`src/rtl/reg_scoreboard.sv`:
```
`default_nettype none
// ============================================================================
// Module   : reg_scoreboard
// Brief    : Pending-write scoreboard for the 32 x 32-bit register file;
//            gates issue on RAW/saturation and retires counts on writeback.
// Revision : 1.0 - initial release
// ============================================================================
module reg_scoreboard #(
    parameter int NUM_REGS    = 32,
    parameter int ADDR_W      = 5,
    parameter int CNT_W       = 3,
    parameter int MAX_PENDING = 5
) (
    input  logic                clk,
    input  logic                rst,
    input  logic                issue_valid,
    output logic                issue_ready,
    input  logic [ADDR_W-1:0]   issue_rs1,
    input  logic [ADDR_W-1:0]   issue_rs2,
    input  logic                issue_use_rs1,
    input  logic                issue_use_rs2,
    input  logic [ADDR_W-1:0]   issue_rd,
    input  logic                issue_rd_we,
    input  logic                wb_valid,
    input  logic [ADDR_W-1:0]   wb_rd,
    input  logic                flush,
    output logic [NUM_REGS-1:0] busy_vec,
    output logic [7:0]          outstanding,
    output logic                err_underflow
);

    localparam logic [CNT_W-1:0] c_max  = CNT_W'(MAX_PENDING);
    localparam logic [CNT_W-1:0] c_one  = CNT_W'(1);
    localparam logic [7:0]       c_one8 = 8'd1;

    logic [CNT_W-1:0]    r_count [NUM_REGS];
    logic [7:0]          r_outstanding;
    logic                r_err_underflow;

    logic                w_rs1_nz, w_rs2_nz, w_rd_nz, w_wb_nz;
    logic                w_hazard, w_sat, w_fire, w_inc, w_dec, w_underflow;
    logic [NUM_REGS-1:0] w_inc_vec, w_dec_vec;

    assign w_rs1_nz = (issue_rs1 != '0);
    assign w_rs2_nz = (issue_rs2 != '0);
    assign w_rd_nz  = (issue_rd  != '0);
    assign w_wb_nz  = (wb_rd     != '0);

    // Register 0 is never counted, so it can never produce a hazard.
    assign w_hazard = (issue_use_rs1 && w_rs1_nz && (r_count[issue_rs1] != '0)) ||
                      (issue_use_rs2 && w_rs2_nz && (r_count[issue_rs2] != '0));
    assign w_sat    = issue_rd_we && w_rd_nz && (r_count[issue_rd] == c_max);

    assign issue_ready = !w_hazard && !w_sat && !flush;
    assign w_fire      = issue_valid && issue_ready;
    assign w_inc       = w_fire && issue_rd_we && w_rd_nz;
    assign w_dec       = wb_valid && w_wb_nz && (r_count[wb_rd] != '0);
    assign w_underflow = wb_valid && w_wb_nz && (r_count[wb_rd] == '0);

    generate
        for (genvar gi = 0; gi < NUM_REGS; gi++) begin : g_reg
            assign w_inc_vec[gi] = w_inc && (issue_rd == ADDR_W'(gi));
            assign w_dec_vec[gi] = w_dec && (wb_rd == ADDR_W'(gi));
            assign busy_vec[gi]  = (r_count[gi] != '0);
        end
    endgenerate

    always_ff @(posedge clk) begin
        if (rst) begin
            for (int i = 0; i < NUM_REGS; i++) begin
                r_count[i] <= '0;
            end
            r_outstanding   <= '0;
            r_err_underflow <= 1'b0;
        end else if (flush) begin
            // Flush discards tracking but keeps the sticky error.
            for (int i = 0; i < NUM_REGS; i++) begin
                r_count[i] <= '0;
            end
            r_outstanding <= '0;
        end else begin
            for (int i = 0; i < NUM_REGS; i++) begin
                if (w_inc_vec[i] && !w_dec_vec[i]) begin
                    r_count[i] <= r_count[i] + c_one;
                end else if (w_dec_vec[i] && !w_inc_vec[i]) begin
                    r_count[i] <= r_count[i] - c_one;
                end
            end
            if (w_inc && !w_dec) begin
                r_outstanding <= r_outstanding + c_one8;
            end else if (w_dec && !w_inc) begin
                r_outstanding <= r_outstanding - c_one8;
            end
            if (w_underflow) begin
                r_err_underflow <= 1'b1;
            end
        end
    end

    assign outstanding   = r_outstanding;
    assign err_underflow = r_err_underflow;

endmodule
`default_nettype wire

```
`config.mk`:
```
export PLATFORM = asap7
export DESIGN_NAME = reg_scoreboard
export DESIGN_NICKNAME = d
export VERILOG_FILES = /design/src/rtl/reg_scoreboard.sv
export SDC_FILE = /design/constraint.sdc
export NUM_CORES = 1
export LEC_CHECK = 0
export ABC_AREA = 1
export BUFFER_PORTS_ARGS = -buffer_cell BUFx2_ASAP7_75t_R
export CAP_MARGIN = 20
export CORE_MARGIN = 1
export CORE_UTILIZATION = 35
export CORNER = TC
export CTS_CLUSTER_SIZE = 10
export DETAILED_ROUTE_END_ITERATION = 10
export MAX_ROUTING_LAYER = M5
export PLACE_DENSITY = 0.52
export SETUP_SLACK_MARGIN = 2.0
export SLEW_MARGIN = 15
export SYNTH_ARGS = -nofsm -noshare
export SYNTH_HDL_FRONTEND = slang
export SYNTH_SLANG_ARGS = --single-unit
```
`constraint.sdc`:
```
# times in ps, capacitances in fF
create_clock -name clk -period 510 [get_ports clk]
set_clock_uncertainty 20 [all_clocks]
set_input_delay 25.5 -clock clk [delete_from_list [all_inputs] [get_ports clk]]
set_output_delay 25.5 -clock clk [all_outputs]
set_load 10 [all_outputs]
```
==> results.sh, run 1 <==
export IMPL_fill_cells=2387
export IMPL_layout_common_cells="NOR2x1 (252), OAI21x1 (180), INVx1 (172)"
export IMPL_grt_total_usage_pct=12.5
export IMPL_stdcell_area_sq_um=181
export IMPL_initial_core_util_pct=35.6
export IMPL_globalplace_congestion=0.687
export IMPL_avgViaCountPerCell=7.08
export IMPL_seq_area_frac_synth_pct=18.6
export IMPL_syn_nets=1509
export IMPL_critical_path_class="reg -> reg"
export IMPL_netlist_area_leader_share_pct=18.6
export IMPL_fp_dieW_um=23.4
export IMPL_dr_pass1_iters=4
export IMPL_cts_sinks=102
export IMPL_critPathMostFrequentCell="NOR2x1"
export IMPL_use_m2_pct=23.6
export IMPL_critPathRequiredTime_ps=537
export IMPL_grt_pass1_wl_um=6530
export IMPL_period_minus_slack_ps=491
export IMPL_ant_nets=0
export IMPL_post_dp_cell_area_sq_um=177
export IMPL_cts_buffers=9
export IMPL_synth_top_area_cell="DFFHQNx1"
export IMPL_use_m3_pct=19.2
export IMPL_use_m4_pct=2.22
export IMPL_grt_busiest_layer="M2"
export IMPL_grt_max_degree=55
export IMPL_ys_warnings_count=1
export IMPL_hold_path_class="in -> reg"
export IMPL_crit_path_end_kind="flop"
export IMPL_p_leak_uw=0.182
export IMPL_root_buffer="BUFx8"
export IMPL_cts_tree="built"
export IMPL_layout_cells_non_filler=1803
export IMPL_first_iter_violations=198
export IMPL_cts_htree_levels=3
export IMPL_die_h_um=23.4
export IMPL_rsz0062_at_grt="no"
export IMPL_grt_ovfl_total=0
export IMPL_ios=70
export IMPL_finalCritPeriodShare_pct=96.4
export IMPL_rows=78
export IMPL_slowest_stage="DFFHQNx2"
export IMPL_areaGrowthSynthToFinish_pct=13.0
export IMPL_fp_coreArea_sq_um=449
export IMPL_portBuffers=68
export IMPL_crit_arrival_ps=518
export IMPL_grt_pass1_vias=11339
export IMPL_vias=12770
export IMPL_status="complete, no violations"
export IMPL_drive_above_1_share_pct=28.9
export IMPL_hold_viol_final=0
export IMPL_ir_worst_vdd_mv=1.75
export IMPL_slew_headroom_pct=33.5
export IMPL_die_area_sq_um=547
export IMPL_crit_fanout=5
export IMPL_cts_buffer_depth=2
export IMPL_register_area_sq_um=29.8
export IMPL_wl_um=4380
export IMPL_path_clk_slew_ps=20
export IMPL_worstSetupStartpointType="flop"
export IMPL_fin_total_pwr_uw=873
export IMPL_antenna_cells=0
export IMPL_critical_path_max_stage_delay_ps=76
export IMPL_synth_area_per_cell_sq_um=0.108
export IMPL_synth_seq_cells=102
export IMPL_syn_area_sq_um=160
export IMPL_ys_top_cells_by_area="DFFHQNx1 (19%), NOR2x1 (14%), OAI21x1 (13%), NAND2x1 (8.6%), AOI21x1 (5.0%)"
export IMPL_final_common_cell="NOR2x1"
export IMPL_worstMarginPinSlew_ps=213
export IMPL_multi_input_area_sq_um=113
export IMPL_dp_hpwl_um=3560
export IMPL_synth_cells=1480
export IMPL_clk_latency_ps=62
export IMPL_power_density_nw_per_um2=4830
export IMPL_ys_types=45
export IMPL_fin_nets=1671
export IMPL_route_detailed_drc=0
export IMPL_max_cap_violations=0
export IMPL_setup_viol=0
export IMPL_slew_violations=0
export IMPL_path_cells="NAND3x1 -> OAI21x1 -> NOR2x1 -> NOR2x1 -> NOR2x1 -> NOR2x1 -> AOI21x1 -> NAND2x1 -> NAND2x2 -> BUFx3 -> NOR3x2 -> BUFx3 -> NAND3x1 -> NAND2x1 -> NAND3x1 -> NOR2x1 -> NOR3x1 -> OAI21x1 -> AOI21x1"
export IMPL_wl_per_cell_um=2.43
export IMPL_dp_cells=1780
export IMPL_max_freq_mhz=2030
## per-layer routing
metal  vias up  wire length (um)
M5           0                67
M1        5081                 -
M3         485              2130
M4          70               287
M2        7134              1890
M7           -                 0
M6           0                 0
## cells by family (layout without fill, tap and decap cells)
kind of cell	after synthesis	after routing	share of synthesized area (%)
AOI/OAI and AO/OA	379	379	27.5
xor gates and xnor gates	38	38	3.82
adders and majority gates	1	1	0.128
buffers and inverters	283	450	10.8
DFF	102	102	18.6
other	1	1	0.0273
and+or+nand+nor	676	676	39.2
## state kept, by name, summed over array words and instances (netlist names)
register	cells
err_underflow	1
r_count	93
outstanding	8
## Yosys cell counts (all sizes together)
library cell / count
NOR3: 6
OR4: 3
AOI22: 11
AND4: 2
FA: 1
OAI21: 180
AOI21: 69
AO22: 9
NAND3: 24
OR2: 20
BUF: 83
NOR2: 258
TIELO: 1
OA22: 4
AND3: 73
OAI22: 8
AND5: 1
OR3: 63
NAND2: 166
XOR2: 33
OA21: 46
XNOR2: 5
OR5: 1
AOI211: 13
AND2: 59
DFFHQN: 102
INV: 200
AO21: 39
## worst max-delay path: cells and delay by family, from the launching register on
family / cells / cell delay, ps
and+or+nand+nor: 13 / 261
DFF: 1 / 76
AOI/OAI and AO/OA: 4 / 57
buffers and inverters: 2 / 57
## report_power, final
group / leakage (uW) / total (uW) / switching (uW) / internal (uW)
clock: 0.00455 / 216 / 93.7 / 123
combinational: 0.155 / 381 / 247 / 134
sequential: 0.0226 / 275 / 12.3 / 263
## path summary, 6_finish.rpt
check        slack [ps]  depth (start not counted)            from              to
max reg2reg          19                         19  r_count[22][1]  outstanding[7]
min reg2reg          34                          1   err_underflow   err_underflow
min                  10                          5        wb_valid   err_underflow
max                  19                         19  r_count[22][1]  outstanding[7]
## metrics by stage
step / hold slack [ps] / utilization, % / worst slack (ps) / setup TNS, ps
floorplan: 16.4 / - / 2.68 / 0
finish: 9.84 / 40.3 / 18.6 / 0
CTS: 4.25 / 40.2 / 15.2 / 0
global placement: 34.5 / 39.4 / 3.00 / 0
detailed placement: 33.7 / 39.4 / -1.45 / -1.45
global route: 6.68 / 40.3 / 2.83 / 0
## area by class of cell
| class | count | share of cell area (%) |
|---|---|---|
| multi-input cells | 1094 | 62.8 |
| flip-flops and latches | 102 | 16.5 |
| repair buffers | 234 | 11.3 |
| inverters | 200 | 5.18 |
| well taps | 156 | 2.52 |
| clock buffers | 15 | 1.69 |
| clock inverters | 1 | 0.0645 |
| tie cells | 1 | 0.0242 |
## timing repair
item	CTS	global route
resized for setup	0	5
hold endpoints to repair	4	0
hold buffers	4	0
endpoints found under the setup margin	0	12
setup buffers	0	3
Power figures use the tool's default switching activity.
==> run 2, diff against run 1 <==
--- a/config.mk
+++ b/config.mk
@@ -11,10 +11,12 @@
 export CORE_MARGIN = 1
 export CORE_UTILIZATION = 35
 export CORNER = TC
+export CTS_CLUSTER_DIAMETER = 30
 export CTS_CLUSTER_SIZE = 10
 export DETAILED_ROUTE_END_ITERATION = 10
 export MAX_ROUTING_LAYER = M5
 export PLACE_DENSITY = 0.52
+export RECOVER_POWER = 25
 export SETUP_SLACK_MARGIN = 2.0
 export SLEW_MARGIN = 15
 export SYNTH_ARGS = -nofsm -noshare
==> results.sh, run 2 (synthesized netlist as in run 1, its figures left out) <==
export IMPL_grt_ovfl_total=0
export IMPL_r2r_slack_ps=20
export IMPL_top_register="r_count"
export IMPL_rows=78
export IMPL_avgViaCountPerCell=7.10
export IMPL_p_leak_uw=0.181
export IMPL_layout_common_cells="NOR2x1 (252), OAI21x1 (180), INVx1 (177)"
export IMPL_clk_latency_ps=63
export IMPL_final_common_cell="NOR2x1"
export IMPL_critical_path_class="reg -> reg"
export IMPL_power_density_nw_per_um2=4830
export IMPL_cts_buffers=9
export IMPL_dp_hpwl_um=3560
export IMPL_fin_nets=1671
export IMPL_reg2regPathDepth=19
export IMPL_cts_tree="built"
export IMPL_worstReg2RegStart="r_count[22][1]"
export IMPL_fin_util_pct=40.2
export IMPL_largest_register_ff_count=93
export IMPL_ir_worst_vdd_mv=1.75
export IMPL_period_minus_slack_ps=490
export IMPL_portBuffers=68
export IMPL_drive_above_1_share_pct=28.4
export IMPL_ant_nets=0
export IMPL_cts_sinks=102
export IMPL_antenna_cells=0
export IMPL_cts_buffer_depth=2
export IMPL_grt_total_usage_pct=12.5
export IMPL_crit_fanout=5
export IMPL_die_area_sq_um=547
export IMPL_max_freq_mhz=2040
export IMPL_root_buffer="BUFx8"
export IMPL_initial_core_util_pct=35.6
export IMPL_maxUsedRoutingLayer="M5"
export IMPL_areaGrowthSynthToFinish_pct=12.7
export IMPL_holdPathStages=5
export IMPL_wl_m4_um=302
export IMPL_grt_max_degree=55
export IMPL_critPathRequiredTime_ps=537
export IMPL_worstSetupStartpointType="flop"
export IMPL_grt_pass1_wl_um=6530
export IMPL_hold_path_class="in -> reg"
export IMPL_fp_dieW_um=23.4
export IMPL_path_clk_slew_ps=20
export IMPL_whs_endpoint="err_underflow"
export IMPL_setup_viol=0
export IMPL_finalCritPeriodShare_pct=96.2
export IMPL_first_iter_violations=189
export IMPL_grt_pass1_vias=11339
export IMPL_worstMarginPinSlew_ps=209
export IMPL_cts_htree_levels=3
export IMPL_fp_coreArea_sq_um=449
export IMPL_rsz0062_at_grt="no"
export IMPL_vias=12805
export IMPL_wl_m3_um=2140
export IMPL_status="complete, no violations"
export IMPL_wl_um=4390
export IMPL_max_cap_violations=0
export IMPL_hold_viol_final=0
export IMPL_crit_path_end_kind="flop"
export IMPL_die_h_um=23.4
export IMPL_timing_rr_end="outstanding[7]"
export IMPL_wl_per_cell_um=2.43
export IMPL_crit_arrival_ps=518
export IMPL_globalplace_congestion=0.687
export IMPL_dr_pass1_iters=4
export IMPL_slew_violations=0
export IMPL_route_detailed_drc=0
export IMPL_ios=70
export IMPL_m2Wirelength_um=1880
export IMPL_hold_ws_ps=10.0
export IMPL_hold_start="wb_valid"
export IMPL_slew_headroom_pct=34.7
-- run 2: cell types whose count changed in the layout (fill, tap and decap cells not counted) --
cell,previous run,this run
INVx1,172,177
INVx2,22,17
NAND2x1,154,157
NAND2x2,12,9
AND2x2,58,59
AND2x4,1,0
BUFx2,73,74
BUFx3,144,143
NAND3x1,21,22
NAND3x2,3,2
-- run 2: how the worst max path moves through the flow --
stage,start,to,slack [ps],depth (start not counted)
finish,r_count[22][1],outstanding[7],20,19
global route,r_count[22][1],r_count[25][2],3,18
CTS,r_count[18][0],r_count[24][2],15,17
detailed placement,issue_rd[0],r_count[25][2],-1,19
global placement,issue_rd[0],r_count[25][2],3,19
floorplan,r_count[23][0],outstanding[4],3,15
-- run 2: cell type report --
cell class,count,area (sq um)
Fill cell,2396,269
Multi-Input combinational cell,1094,113
Sequential cell,102,29.8
Timing Repair Buffer,234,20.5
Inverter,200,9.29
Tap cell,156,4.55
Clock buffer,15,3.05
Clock inverter,1,0.117
Tie cell,1,0.0437
-- run 2: timing repair --
action,4_1_cts,5_1_grt
gates resized for setup,0,5
hold buffers,4,0
setup endpoints to repair,0,12
hold endpoints to repair,4,0
setup buffers,0,3
-- run 2: routing by layer --
metal | global-route usage, % | vias to the layer above
M2 | 23.6 | 7141
M6 | - | 0
M5 | 1.63 | 0
M1 | - | 5082
M3 | 19.2 | 508
M4 | 2.22 | 74
M7 | - | -
-- run 2: critical path: stages, from the launching register on --
cell and delay, ps:
DFFHQNx2 76, NAND3x1 39, OAI21x1 17, NOR2x1 17
NOR2x1 15, NOR2x1 14, NOR2x1 12, AOI21x1 14
NAND2x1 15, NAND2x2 18, BUFx3 24, NOR3x2 23
BUFx3 33, NAND3x1 17, NAND2x1 23, NAND3x1 33
NOR2x1 19, NOR3x1 15, OAI21x1 13, AOI21x1 13
-- run 2: through the flow --
step	worst slack (ps)	total power (uW)	cells	setup TNS [ps]	cell area [sq um]
4_1_cts	15.2	877	1800	0	180
6_report	19.6	871	1803	0	180
3_3_place_gp	3.00	665	1780	0	177
3_5_place_dp	-1.45	665	1780	-1.45	177
2_1_floorplan	2.68	584	1480	0	161
5_1_grt	2.83	898	1803	0	180
-- run 2: power breakdown --
group | total, uW | switching (uW) | internal, uW
registers | 275 | 12.0 | 263
clock network | 216 | 93.9 | 123
logic | 379 | 246 | 133
total | 871 | 352 | 518
==> run 3, diff against run 2 <==
--- a/config.mk
+++ b/config.mk
@@ -6,6 +6,7 @@
 export NUM_CORES = 1
 export LEC_CHECK = 0
 export ABC_AREA = 1
+export ABC_CLOCK_PERIOD_IN_PS = 560
 export BUFFER_PORTS_ARGS = -buffer_cell BUFx2_ASAP7_75t_R
 export CAP_MARGIN = 20
 export CORE_MARGIN = 1
@@ -14,6 +15,7 @@
 export CTS_CLUSTER_DIAMETER = 30
 export CTS_CLUSTER_SIZE = 10
 export DETAILED_ROUTE_END_ITERATION = 10
+export HOLD_SLACK_MARGIN = 3.0
 export MAX_ROUTING_LAYER = M5
 export PLACE_DENSITY = 0.52
 export RECOVER_POWER = 25
==> constraint.sdc (replaced) <==
# times in ps, capacitances in fF
create_clock -name clk -period 560 [get_ports clk]
set_clock_uncertainty 20 [all_clocks]
set_input_delay 28 -clock clk [delete_from_list [all_inputs] [get_ports clk]]
set_output_delay 28 -clock clk [all_outputs]
set_load 10 [all_outputs]
==> results.sh, run 3 (synthesized netlist as in run 1, its figures left out) <==
export IMPL_fp_coreArea_sq_um=449
export IMPL_areaGrowthSynthToFinish_pct=6.13
export IMPL_slowest_stage="DFFHQNx1"
export IMPL_dr_pass1_iters=4
export IMPL_portBuffers=68
export IMPL_wl_um=4260
export IMPL_crit_start="r_count[31][0]"
export IMPL_hold_path_class="in -> reg"
export IMPL_power_density_nw_per_um2=4340
export IMPL_final_common_cell="NOR2x1"
export IMPL_worstSetupStartpointType="flop"
export IMPL_cts_resized=0
export IMPL_ant_nets=0
export IMPL_root_buffer="BUFx8"
export IMPL_globalplace_congestion=0.667
export IMPL_dp_hpwl_um=3450
export IMPL_path_cells="NAND2x1 -> NOR2x1 -> AOI21x1 -> OAI21x1 -> NAND2x1 -> NAND2x1 -> AOI21x1 -> NAND2x1 -> NAND2x2 -> INVx1 -> NAND3x2 -> NOR2x1 -> BUFx3 -> AND3x1 -> OR3x1 -> XOR2x2 -> NAND2x1 -> OAI21x1"
export IMPL_slew_violations=0
export IMPL_period_minus_slack_ps=534
export IMPL_reg2regPathDepth=18
export IMPL_cts_tree="built"
export IMPL_worstMarginPinSlew_ps=220
export IMPL_ios=70
export IMPL_grt_max_degree=55
export IMPL_endpoint="r_count[17][1]"
export IMPL_die_area_sq_um=547
export IMPL_critPathMostFrequentCell="NAND2x1"
export IMPL_vias=12335
export IMPL_r2r_slack_ps=26
export IMPL_cts_setup_buffers=0
export IMPL_critical_path_max_stage_delay_ps=76
export IMPL_fin_setup_tns_ps=0
export IMPL_hold_viol_final=0
export IMPL_timing_rr_end="r_count[17][1]"
export IMPL_antenna_cells=0
export IMPL_cts_buffer_depth=2
export IMPL_max_freq_mhz=1870
export IMPL_grt_total_usage_pct=12.2
export IMPL_critical_path_class="reg -> reg"
export IMPL_fin_nets=1568
export IMPL_first_iter_violations=186
export IMPL_grt_ovfl_total=0
export IMPL_fp_dieW_um=23.4
export IMPL_route_detailed_drc=0
export IMPL_clk_latency_ps=60
export IMPL_path_clk_slew_ps=20
export IMPL_critPathRequiredTime_ps=586
export IMPL_slew_headroom_pct=31.3
export IMPL_largest_register_ff_count=93
export IMPL_status="complete, no violations"
export IMPL_p_leak_uw=0.160
export IMPL_max_cap_violations=0
export IMPL_avgViaCountPerCell=7.26
export IMPL_finalCritPeriodShare_pct=95.4
export IMPL_cts_sinks=102
export IMPL_worstReg2RegStart="r_count[31][0]"
export IMPL_rsz0062_at_grt="no"
export IMPL_top_register="r_count"
export IMPL_cts_buffers=9
export IMPL_initial_core_util_pct=35.6
export IMPL_grt_pass1_wl_um=6360
export IMPL_crit_arrival_ps=560
export IMPL_wl_per_cell_um=2.50
export IMPL_grt_pass1_vias=10981
export IMPL_rows=78
export IMPL_layout_common_cells="NOR2x1 (254), INVx1 (184), OAI21x1 (180)"
export IMPL_drive_above_1_share_pct=22.7
export IMPL_fin_util_pct=37.8
export IMPL_ir_worst_vdd_mv=1.65
export IMPL_cts_htree_levels=3
export IMPL_crit_path_end_kind="flop"
export IMPL_die_h_um=23.4
export IMPL_crit_fanout=7
export IMPL_setup_viol=0
==> run 3: stage by stage <==
| stage | setup WS [ps] | instances | total power [uW] | cell area (sq um) | hold slack, ps |
|---|---|---|---|---|---|
| CTS | 28.6 | 1700 | 744 | 170 | 8.45 |
| floorplan | 41.7 | 1480 | 529 | 160 | 18.9 |
| global route | 3.90 | 1700 | 762 | 170 | 11.4 |
| finish | 25.7 | 1700 | 738 | 170 | 12.6 |
| global placement | 22.6 | 1680 | 581 | 167 | 34.0 |
| detailed placement | 20.4 | 1680 | 581 | 167 | 33.7 |
==> run 3: cell type report <==
| cell class | instances | area [sq um] |
|---|---|---|
| fill | 2355 | 279 |
| multi-input combinational | 1094 | 113 |
| sequential | 102 | 29.7 |
| timing repair buffer | 131 | 10.9 |
| inverter | 200 | 9.19 |
| tap | 156 | 4.55 |
| clock buffer | 15 | 2.49 |
| clock inverter | 1 | 0.0729 |
| tie | 1 | 0.0437 |
==> run 3: where the power goes <==
| group | switching (uW) | total (uW) | internal, uW |
|---|---|---|---|
| registers | 24.3 | 264 | 240 |
| clock network | 80.0 | 166 | 86.2 |
| logic | 205 | 308 | 103 |
| total | 310 | 738 | 428 |
==> run 3: what timing repair did <==
item                                    in CTS  in global routing
endpoints found under the setup margin       0                  0
hold buffers                                 4                  0
endpoints found under the hold margin        4                  0
==> run 3: worst min-delay path by stage <==
stage,start,slack (ps),endpoint,depth (start not counted)
after global routing,flush,11,r_count[21][2],5
after floorplan,flush,19,r_count[21][2],2
after detailed placement,err_underflow,34,err_underflow,1
final,flush,13,r_count[21][2],5
after CTS,flush,8,r_count[21][2],5
after global placement,err_underflow,34,err_underflow,1
==> run 3: worst max-delay path: cells and delay by family (launching register included) <==
kind / cells / cell delay, ps
simple gates: 11 / 266
flops: 1 / 76
buf+inv: 2 / 57
compound gates: 4 / 56
xor+xnor: 1 / 39
==> run 3: routing by layer <==
| layer | track usage [%] | up-vias | wire length [um] |
|---|---|---|---|
| M3 | 18.7 | 536 | 2060 |
| M5 | 1.33 | 0 | 53 |
| M2 | 23.3 | 6857 | 1870 |
| M4 | 1.91 | 66 | 274 |
| M6 | - | 0 | 0 |
| M7 | - | - | 0 |
| M1 | - | 4876 | - |
